--- src/rtl/test_pattern_applier_pkg.sv ---
// Shared types and constants for the on-chip test pattern applier.
// TPA_MISR_POLY is only consumed when TPA_MISR_EN is defined.
package test_applier_pkg;

    typedef enum logic [2:0] {
        IDLE      = 3'd0,
        FETCH     = 3'd1,
        WAIT_DATA = 3'd2,
        APPLY     = 3'd3,
        SETTLE    = 3'd4,
        COMPARE   = 3'd5,
        DONE      = 3'd6
    } applierState;

    localparam int VEC_W_DEF      = 34;
    localparam int RESP_W_DEF     = 34;
    localparam int ADDR_W_DEF     = 10;
    localparam int SETTLE_CYC_DEF = 2;
    localparam int CNT_W_DEF      = 16;

    // Feedback taps for the response MISR; sliced down to RESP_W by the user.
    localparam logic [63:0] TPA_MISR_POLY = 64'h0000_0002_0000_0057;

    // Width of one pattern-memory word: {stimulus, expected response}.
    function automatic int patWidth(input int vecW, input int respW);
        return vecW + respW;
    endfunction

endpackage

--- src/rtl/test_pattern_applier_resp_misr.sv ---
// Multiple-input signature register compacting core responses.
// Present in the build only when TPA_MISR_EN is defined.
module resp_misr
    import test_applier_pkg::*;
#(
    parameter int RESP_W = RESP_W_DEF
) (
    input  logic              clk,
    input  logic              reset,
    input  logic              clear,
    input  logic              enable,
    input  logic [RESP_W-1:0] data_in,
    output logic [RESP_W-1:0] sig
);

    localparam logic [RESP_W-1:0] POLY = TPA_MISR_POLY[RESP_W-1:0];

    always_ff @(posedge clk) begin
        if (reset || clear) begin
            sig <= '0;
        end else if (enable) begin
            sig <= {sig[RESP_W-2:0], sig[RESP_W-1]} ^ data_in ^ (sig[RESP_W-1] ? POLY : '0);
        end
    end

endmodule

--- config.mk ---
export PLATFORM = asap7
export DESIGN_NAME = resp_misr
export DESIGN_NICKNAME = d
export VERILOG_FILES = /design/src/rtl/test_pattern_applier_pkg.sv /design/src/rtl/test_pattern_applier_resp_misr.sv
export SDC_FILE = /design/constraint.sdc
export NUM_CORES = 1
export LEC_CHECK = 0
export ABC_AREA = 1
export BUFFER_PORTS_ARGS = -buffer_cell BUFx2_ASAP7_75t_R
export CAP_MARGIN = 20
export CORE_ASPECT_RATIO = 0.6
export CORE_MARGIN = 1.2
export CORE_UTILIZATION = 46
export CORNER = TC
export DETAILED_ROUTE_END_ITERATION = 6
export HOLD_SLACK_MARGIN = 3.0
export PLACE_DENSITY = 0.83
export SLEW_MARGIN = 10
export SYNTH_ARGS = -nofsm -noshare
export SYNTH_HDL_FRONTEND = slang
export SYNTH_SLANG_ARGS = --single-unit
--- constraint.sdc ---
# times in ps, capacitances in fF
create_clock -name clk -period 155 [get_ports clk]
set_clock_uncertainty 5 [all_clocks]
set_input_delay 23.25 -clock clk [delete_from_list [all_inputs] [get_ports clk]]
set_output_delay 23.25 -clock clk [all_outputs]
set_load 3 [all_outputs]
--- asap7_excerpts/config.mk ---
# From asap7/config.mk (excerpt)
# A value set with ?= is a default, which the design's own settings replace.
export DONT_USE_CELLS          = *x1p*_ASAP7* *xp*_ASAP7*
export DONT_USE_CELLS          += SDF* ICG*
export MIN_ROUTING_LAYER       ?= M2
export MIN_CLK_ROUTING_LAYER   ?= M4
export MAX_ROUTING_LAYER       ?= M7
--- asap7_excerpts/tech.lef ---
# From asap7/lef/asap7_tech_1x_201209.lef (excerpt)
LAYER M1
  TYPE ROUTING ;
  DIRECTION VERTICAL ;
  PITCH 0.036 ;
  WIDTH 0.018 ;
END M1
LAYER M2
  TYPE ROUTING ;
  DIRECTION HORIZONTAL ;
  WIDTH 0.018 ;
  PITCH 0.045 0.036 ;
END M2
LAYER M3
  TYPE ROUTING ;
  DIRECTION VERTICAL ;
  PITCH 0.036 ;
  WIDTH 0.018 ;
END M3
LAYER M4
  TYPE ROUTING ;
  DIRECTION HORIZONTAL ;
  PITCH 0.048 ;
  WIDTH 0.024 ;
END M4
LAYER M5
  TYPE ROUTING ;
  DIRECTION VERTICAL ;
  PITCH 0.048 ;
  WIDTH 0.024 ;
END M5
LAYER M6
  TYPE ROUTING ;
  DIRECTION HORIZONTAL ;
  PITCH 0.064 ;
  WIDTH 0.032 ;
END M6
LAYER M7
  TYPE ROUTING ;
  DIRECTION VERTICAL ;
  PITCH 0.064 ;
  WIDTH 0.032 ;
  TYPE ROUTING ;
  DIRECTION VERTICAL ;
END M7
# From asap7/lef/asap7sc7p5t_28_R_1x_220121a.lef (excerpt)
SITE asap7sc7p5t
  CLASS CORE ;
  SIZE 0.054 BY 0.270 ;
END asap7sc7p5t
--- asap7_excerpts/setRC.tcl ---
# From asap7/setRC.tcl (excerpt)
# Resistance in kohm and capacitance in fF, per um of wire. Final timing uses extracted values instead.
set_layer_rc -layer M2 -resistance 4.62311E-02 -capacitance 1.84542E-01
set_layer_rc -layer M3 -resistance 3.63251E-02 -capacitance 1.53955E-01
set_layer_rc -layer M4 -resistance 2.03083E-02 -capacitance 1.89434E-01
set_layer_rc -layer M5 -resistance 1.93005E-02 -capacitance 1.71593E-01
set_layer_rc -layer M6 -resistance 1.18619E-02 -capacitance 1.76146E-01
set_layer_rc -layer M7 -resistance 1.25311E-02 -capacitance 1.47030E-01
set_wire_rc -signal -resistance 3.23151E-02 -capacitance 1.73323E-01
set_wire_rc -clock -resistance 5.13971E-02 -capacitance 1.44549E-01
--- asap7_excerpts/cells.lib ---
/* Excerpt of the cell library that the flow read, with its values unchanged. It holds, for a
   selection of cell families, the type with the most instances after synthesis. It also covers part
   of the worst setup path after layout. Delay tables are given for some arcs of that path, cut to
   the rows and columns near its slews and loads. Units and nominal conditions, the same in each
   file, are given once. Everything else is left out. */
/* asap7/lib/NLDM/asap7sc7p5t_INVBUF_RVT_TT_nldm_220122.lib.gz */
library (asap7sc7p5t_INVBUF_RVT_TT_nldm_211120) {
  delay_model : table_lookup;
  capacitive_load_unit (1,ff);
  leakage_power_unit : "1pW";
  time_unit : "1ps";
  voltage_unit : "1V";
  nom_temperature : 25;
  nom_voltage : 0.7;
  operating_conditions (PVT_0P7V_25C) {
    process : 1;
    temperature : 25;
    voltage : 0.7;
  }
  lu_table_template (delay_template_7x7_x1) {
    variable_1 : input_net_transition;
    variable_2 : total_output_net_capacitance;
  }
  cell (BUFx3_ASAP7_75t_R) {
    area : 0.08748;
    leakage_power () {
      value : 204.636;
    }
    pin (Y) {
      direction : output;
      function : "A";
      max_capacitance : 92.16;
      timing () {
        related_pin : "A";
        timing_sense : positive_unate;
        timing_type : combinational;
        cell_fall (delay_template_7x7_x1) {
          index_1 ("20, 40");
          index_2 ("1.44, 2.88");
          values ( \
            "22.0225, 24.2364", \
            "28.2286, 30.5576" \
          );
        }
      }
    }
    pin (A) {
      direction : input;
      capacitance : 0.62959;
    }
  }
  cell (BUFx6f_ASAP7_75t_R) {
    area : 0.1458;
    pin (Y) {
      direction : output;
      function : "A";
      max_capacitance : 184.32;
      timing () {
        related_pin : "A";
        timing_sense : positive_unate;
        timing_type : combinational;
        cell_rise (delay_template_7x7_x1) {
          index_1 ("5, 10");
          index_2 ("2.88, 5.76, 11.52");
          values ( \
            "14.6889, 17.1104, 21.3629", \
            "16.4199, 18.8364, 23.095" \
          );
        }
      }
    }
    pin (A) {
      direction : input;
      capacitance : 1.20287;
    }
  }
  cell (INVx1_ASAP7_75t_R) {
    area : 0.04374;
    leakage_power () {
      value : 51.1588;
    }
    pin (Y) {
      direction : output;
      function : "!A";
      max_capacitance : 46.08;
    }
    pin (A) {
      direction : input;
      capacitance : 0.619928;
    }
  }
  cell (INVx2_ASAP7_75t_R) {
    area : 0.05832;
    pin (Y) {
      direction : output;
      function : "!A";
      max_capacitance : 92.16;
      timing () {
        related_pin : "A";
        timing_sense : negative_unate;
        timing_type : combinational;
        cell_rise (delay_template_7x7_x1) {
          index_1 ("5, 10");
          index_2 ("1.44, 2.88, 5.76");
          values ( \
            "6.49347, 9.41474, 15.2047", \
            "8.27935, 11.1874, 16.9408" \
          );
        }
      }
    }
    pin (A) {
      direction : input;
      capacitance : 1.19281;
    }
  }
}
/* asap7/lib/NLDM/asap7sc7p5t_OA_RVT_TT_nldm_211120.lib.gz */
library (asap7sc7p5t_OA_RVT_TT_nldm_211120) {
  cell (OA21x2_ASAP7_75t_R) {
    area : 0.10206;
    leakage_power () {
      value : 177.822;
    }
    pin (Y) {
      direction : output;
      function : "(A1 * B) + (A2 * B)";
      max_capacitance : 92.16;
    }
    pin (A1) {
      direction : input;
      capacitance : 0.554684;
    }
    pin (A2) {
      direction : input;
      capacitance : 0.584891;
    }
    pin (B) {
      direction : input;
      capacitance : 0.572654;
    }
  }
}
/* asap7/lib/NLDM/asap7sc7p5t_SEQ_RVT_TT_nldm_220123.lib */
library (asap7sc7p5t_SEQ_RVT_TT_nldm_220123) {
  lu_table_template (delay_template_7x7) {
    variable_1 : input_net_transition;
    variable_2 : total_output_net_capacitance;
  }
  cell (DFFHQNx1_ASAP7_75t_R) {
    area : 0.2916;
    leakage_power () {
      value : 229.737;
    }
    pin (QN) {
      direction : output;
      function : "IQN";
      max_capacitance : 46.08;
      timing () {
        related_pin : "CLK";
        timing_sense : non_unate;
        timing_type : rising_edge;
        cell_fall (delay_template_7x7) {
          index_1 ("20, 40");
          index_2 ("0.72, 1.44");
          values ( \
            "50.4067, 55.6394", \
            "56.0443, 61.2689" \
          );
        }
      }
    }
    pin (CLK) {
      direction : input;
      capacitance : 0.474736;
    }
    pin (D) {
      direction : input;
      capacitance : 0.558822;
    }
    ff (IQN,IQNN) {
      clocked_on : "CLK";
      next_state : "!D";
    }
  }
}
/* asap7/lib/NLDM/asap7sc7p5t_SIMPLE_RVT_TT_nldm_211120.lib.gz */
library (asap7sc7p5t_SIMPLE_RVT_TT_nldm_211120) {
  cell (XNOR2x2_ASAP7_75t_R) {
    area : 0.16038;
    leakage_power () {
      value : 236.537;
    }
    pin (Y) {
      direction : output;
      function : "(A * B) + (!A * !B)";
      max_capacitance : 92.16;
    }
    pin (A) {
      direction : input;
      capacitance : 0.972655;
    }
    pin (B) {
      direction : input;
      capacitance : 0.940348;
    }
  }
}
# ---- Use of the excerpt's cells after synthesis
# cell_type n area_um2
set synth_cell_usage {}
lappend synth_cell_usage {OA21x2 58 5.919}
lappend synth_cell_usage {DFFHQNx1 34 9.914}
lappend synth_cell_usage {INVx1 34 1.487}
lappend synth_cell_usage {XNOR2x2 28 4.491}
lappend synth_cell_usage {BUFx3 5 0.437}
lappend synth_cell_usage {BUFx6f 3 0.437}
lappend synth_cell_usage {INVx2 2 0.117}
lappend synth_cell_usage {{types not in the excerpt (10)} 26 3.543}
lappend synth_cell_usage {{all cells} 190 26.346}

# ---- Worst setup path after layout, arc by arc
# Loads are pin plus wire capacitance. Wire resistance can move a delay away from a plain table lookup.
dict set report layout_launch {
  kind {register to output}
  launch_clk_at_ps 51.0
}
# cell_type arc edges wire_delay_in_ps input_transition_ps fanout load_cap_fF cell_delay_ps
set layout_path_arcs {}
lappend layout_path_arcs {DFFHQNx1 CLK->QN rise->fall 0.0 32.1 2 1.36 58.4}
lappend layout_path_arcs {BUFx3 A->Y fall->fall 0.1 24.2 2 1.96 24.1}
lappend layout_path_arcs {INVx2 A->Y fall->rise 0.1 9.6 1 1.26 7.7}
lappend layout_path_arcs {BUFx6f A->Y rise->rise 0.1 8.2 1 3.12 15.9}
dict set report layout_capture {
  t_arrival_ps 157.7
  t_required_ps 126.8
  setup_slack_ps -31.0
}

==> metrics.txt <==
# TYPE chip_impl_metric gauge
chip_impl_metric{name="power.density_cell_area",unit="nW/um^2"} 15220
chip_impl_metric{name="vias",unit=""} 2290
chip_impl_info{name="largest_register",value="sig"} 1
chip_impl_metric{name="synth_simple_gate_area_share",unit="%"} 2.158
chip_impl_info{name="critical_path.cell_chain",value="BUFx3 -> INVx2 -> BUFx6f"} 1
chip_impl_metric{name="total_design_power",unit="uW"} 635.6
chip_impl_metric{name="netlist_area",unit="um^2"} 26.35
chip_impl_metric{name="core_footprint",unit="um^2"} 55.11
chip_impl_metric{name="setup_violations",unit=""} 55
chip_impl_metric{name="crit_fanout",unit=""} 2
chip_impl_metric{name="critical-path-max-stage-delay",unit="ps"} 58
chip_impl_metric{name="globalRoute.totalOverflow",unit=""} 0
chip_impl_metric{name="max_cap_violation_count",unit=""} 0
chip_impl_metric{name="timing.critical_path.required",unit="ps"} 127
chip_impl_info{name="min-delay-path-class",value="input port to flop"} 1
chip_impl_metric{name="area.growth.synth_to_final",unit="%"} 58.55
chip_impl_metric{name="die_h",unit="um"} 8.262
chip_impl_metric{name="width_of_the_die",unit="um"} 12.17
chip_impl_metric{name="worst_skew_pair.late_latency",unit="ps"} 52
chip_impl_metric{name="async_reset_ff_share",unit="%"} 0
chip_impl_info{name="rsz_0062_raised_after_global_routing",value="yes"} 1
chip_impl_metric{name="numPortBuffers",unit=""} 71
chip_impl_metric{name="diodes",unit=""} 0
chip_impl_info{name="yosys_most_used_dff",value="DFFHQNx1_ASAP7_75t_R"} 1
chip_impl_metric{name="avgViaCountPerCell",unit=""} 5.754
chip_impl_info{name="timing.critical_path.to",value="sig[1]"} 1
chip_impl_metric{name="drtIter0Drc",unit=""} 31
chip_impl_metric{name="grt_pass1_wl",unit="um"} 981
chip_impl_metric{name="global_route.usage.total",unit="%"} 7.646
chip_impl_metric{name="reg2regPathDepth",unit=""} 4
chip_impl_metric{name="fin_ws",unit="ps"} -30.99
chip_impl_metric{name="synth-compound-area-share",unit="%"} 26.45
chip_impl_metric{name="crit_arrival",unit="ps"} 158
chip_impl_metric{name="yosys.area_share.xor_xnor",unit="%"} 21.91
chip_impl_metric{name="syn-instance-count",unit=""} 190
chip_impl_metric{name="max_slew.worst_pin.slew",unit="ps"} 48.87
chip_impl_metric{name="seq_area_frac_synth",unit="%"} 37.63
chip_impl_metric{name="power.ir.vdd_worst",unit="uV"} 7698
chip_impl_metric{name="area.sequential",unit="um^2"} 9.914
chip_impl_info{name="worst_setup_path_start_kind",value="flop"} 1
chip_impl_metric{name="leakage_power",unit="nW"} 47.93
chip_impl_metric{name="adder_cell_area_share_of_the_yosys_netlist",unit="%"} 0
chip_impl_metric{name="fillCellCount",unit=""} 259
chip_impl_metric{name="post-synth-top-area-fraction",unit="%"} 37.63
chip_impl_metric{name="grt_pass1_vias",unit=""} 2189
chip_impl_metric{name="maxClockFrequency",unit="GHz"} 5.377
chip_impl_info{name="synth_comb_area_leader",value="compound AO/OA/AOI/OAI gates"} 1
chip_impl_info{name="crit_path_end_kind",value="output pin"} 1
chip_impl_metric{name="area_used_by_multi_input_combinational_logic",unit="um^2"} 13.37
chip_impl_info{name="cts_root_buf",value="BUFx2_ASAP7_75t_R"} 1
chip_impl_metric{name="slew_viol_final",unit=""} 0
chip_impl_metric{name="gp_routability_congestion",unit=""} 0.5203
chip_impl_info{name="end_of_the_worst_register_to_register_path",value="sig[4]"} 1
chip_impl_metric{name="dp.final_hpwl",unit="um"} 412.2
chip_impl_metric{name="cts_inserted_buffers",unit=""} 5
chip_impl_info{name="crit_path_start",value="sig[1]"} 1
chip_impl_metric{name="synth_seq_cells",unit=""} 34
chip_impl_metric{name="design.die.area",unit="um^2"} 100.5
chip_impl_metric{name="initial_core_util",unit="%"} 47.80
chip_impl_metric{name="ctsHtreeMaxLevel",unit=""} 2
chip_impl_metric{name="postSynthNetCount",unit=""} 228
chip_impl_info{name="outcome",value="complete, but fails checks"} 1
chip_impl_metric{name="placement_rows",unit=""} 21
chip_impl_info{name="critical_path.reg2reg.startpoint",value="sig[3]"} 1
chip_impl_metric{name="cts_sinks",unit=""} 34
chip_impl_metric{name="hold_viol",unit=""} 0
chip_impl_metric{name="layout-drive-gt1-share",unit="%"} 77.53
chip_impl_metric{name="drt-pass1-iter-count",unit=""} 2
chip_impl_metric{name="clock_transition_time_at_the_flip_flop_clock_pins_of_the_worst_setup_and_hold_paths",unit="ps"} 33
chip_impl_metric{name="synthesis.area_per_instance",unit="um^2"} 0.1387
chip_impl_metric{name="drt_wl_total",unit="um"} 657
chip_impl_metric{name="cts_max_path_buffers",unit=""} 2
chip_impl_metric{name="yosys_warns",unit=""} 1
chip_impl_info{name="netlist_top_cells_area",value="DFFHQNx1_ASAP7_75t_R (38%), OA21x2_ASAP7_75t_R (22%), XNOR2x2_ASAP7_75t_R (17%), INVx1_ASAP7_75t_R (5.6%), XOR2x2_ASAP7_75t_R (4.9%)"} 1
chip_impl_metric{name="grt_max_degree",unit=""} 16
chip_impl_metric{name="netlist-cell-type-count",unit=""} 17
chip_impl_metric{name="regToRegSetupSlack",unit="ps"} -16
chip_impl_info{name="critPathSlowestCell",value="DFFHQNx1_ASAP7_75t_R"} 1
chip_impl_metric{name="timing.final.crit_share",unit="%"} 120.0
chip_impl_info{name="criticalPathCategory",value="flop to output pin"} 1
chip_impl_metric{name="largest_reg_flops",unit=""} 34
chip_impl_metric{name="period_minus_slack",unit="ps"} 186.0
chip_impl_info{name="post_synth_top_area_cell",value="DFFHQNx1_ASAP7_75t_R"} 1
chip_impl_info{name="tritoncts",value="done"} 1
chip_impl_metric{name="setup_total_negative_slack",unit="ps"} -1023
chip_impl_metric{name="wl_per_cell",unit="um"} 1.651
chip_impl_info{name="failing_checks",value="setup timing"} 1
chip_impl_metric{name="timing.max_slew.rel_slack",unit="%"} 84.73
chip_impl_metric{name="top_level_ports",unit=""} 72
chip_impl_info{name="largestRegisters",value="sig: 34 flops"} 1
chip_impl_metric{name="final_core_utilization",unit="%"} 75.79
chip_impl_metric{name="route.antenna.remaining_nets",unit=""} 0
chip_impl_metric{name="drc",unit=""} 0
chip_impl_metric{name="final_net_count",unit=""} 393
[worst min-delay path by stage]
stage | from | end | cells past startpoint | slack (ps)
final | data_in[15] | sig[15] | 3 | 10
after detailed placement | data_in[0] | sig[0] | 2 | 46
after floorplan | data_in[0] | sig[0] | 1 | 29
after global placement | data_in[0] | sig[0] | 2 | 46
after CTS | data_in[10] | sig[10] | 3 | 9
after global routing | data_in[31] | sig[31] | 3 | 7
[worst max-delay path, delay by kind of cell (launching register included)]
| kind | cells | cell delay [ps] |
|---|---|---|
| buffers and inverters | 3 | 48 |
| DFF | 1 | 58 |
[cell type report]
| class | instances | area share [%] |
|---|---|---|
| multi-input combinational | 109 | 32.01 |
| sequential | 34 | 23.73 |
| clock buffer | 8 | 1.710 |
| tap | 42 | 2.932 |
| inverter | 37 | 4.154 |
| timing repair buffer | 168 | 35.46 |
[routing by layer]
metal | GRT usage (%) | up-vias | routed length (um)
M1 | - | 921 | -
M2 | 15.39 | 1184 | 233
M3 | 14.75 | 145 | 309
M4 | 4.420 | 40 | 76
M5 | 3.075 | 0 | 37
M6 | 0 | 0 | 0
M7 | 0 | - | 0
[timing repair]
| item | in CTS | in global routing |
|---|---|---|
| endpoints found under the setup margin | 35 | 43 |
| setup buffers | 53 | 33 |
| pin swaps | 3 | 8 |
| resized for setup | 38 | 2 |
| endpoints found under the hold margin | 2 | 0 |
| gates cloned | 0 | 0 |
| hold buffers | 3 | 0 |
[Yosys cell counts (3+ instances only)]
| cell type | count |
|---|---|
| OA21x2_ASAP7_75t_R | 58 |
| DFFHQNx1_ASAP7_75t_R | 34 |
| INVx1_ASAP7_75t_R | 34 |
| XNOR2x2_ASAP7_75t_R | 28 |
| XOR2x2_ASAP7_75t_R | 8 |
| BUFx3_ASAP7_75t_R | 5 |
| AO21x1_ASAP7_75t_R | 4 |
| AOI21x1_ASAP7_75t_R | 4 |
| BUFx6f_ASAP7_75t_R | 3 |
[metrics by stage]
stage	hold slack (ps)	instance area [um^2]	cells	worst slack (ps)
2_1_floorplan	28.91	26.40	190	-4.601
3_3_place_gp	45.90	32.86	305	-5.866
3_5_place_dp	45.87	32.86	305	-8.594
4_1_cts	8.755	39.12	369	-32.08
5_1_grt	6.589	41.77	398	-37.73
6_report	9.596	41.77	398	-30.99
[logic make-up (layout without fill, tap and decap cells)]
kind of cell / count (synthesis) / after routing
compound gates: 68 / 68
flops: 34 / 34
simple gates: 5 / 5
buf+inv: 47 / 213
xor+xnor: 36 / 36
[where the power goes]
group / internal [mW] / switching (mW)
sequential: 0.272 / 0.00750
combinational: 0.126 / 0.0744
clock: 0.0679 / 0.0882
[layout by cell type, fill, tap and decap left out]
cell,synthesis,final
AO21x1_ASAP7_75t_R,4,4
NOR2x1_ASAP7_75t_R,2,1
DFFHQNx1_ASAP7_75t_R,34,34
XOR2x2_ASAP7_75t_R,8,8
INVx1_ASAP7_75t_R,34,33
NOR3x1_ASAP7_75t_R,1,1
AOI21x1_ASAP7_75t_R,4,4
INVx2_ASAP7_75t_R,2,3
BUFx3_ASAP7_75t_R,5,116
NAND2x1_ASAP7_75t_R,1,1
OAI21x1_ASAP7_75t_R,2,2
BUFx2_ASAP7_75t_R,0,45
NOR2x2_ASAP7_75t_R,1,2
BUFx6f_ASAP7_75t_R,3,12
XNOR2x2_ASAP7_75t_R,28,28
BUFx4f_ASAP7_75t_R,0,3
OA21x2_ASAP7_75t_R,58,58
INVx6_ASAP7_75t_R,1,1
Power figures use the tool's default switching activity.
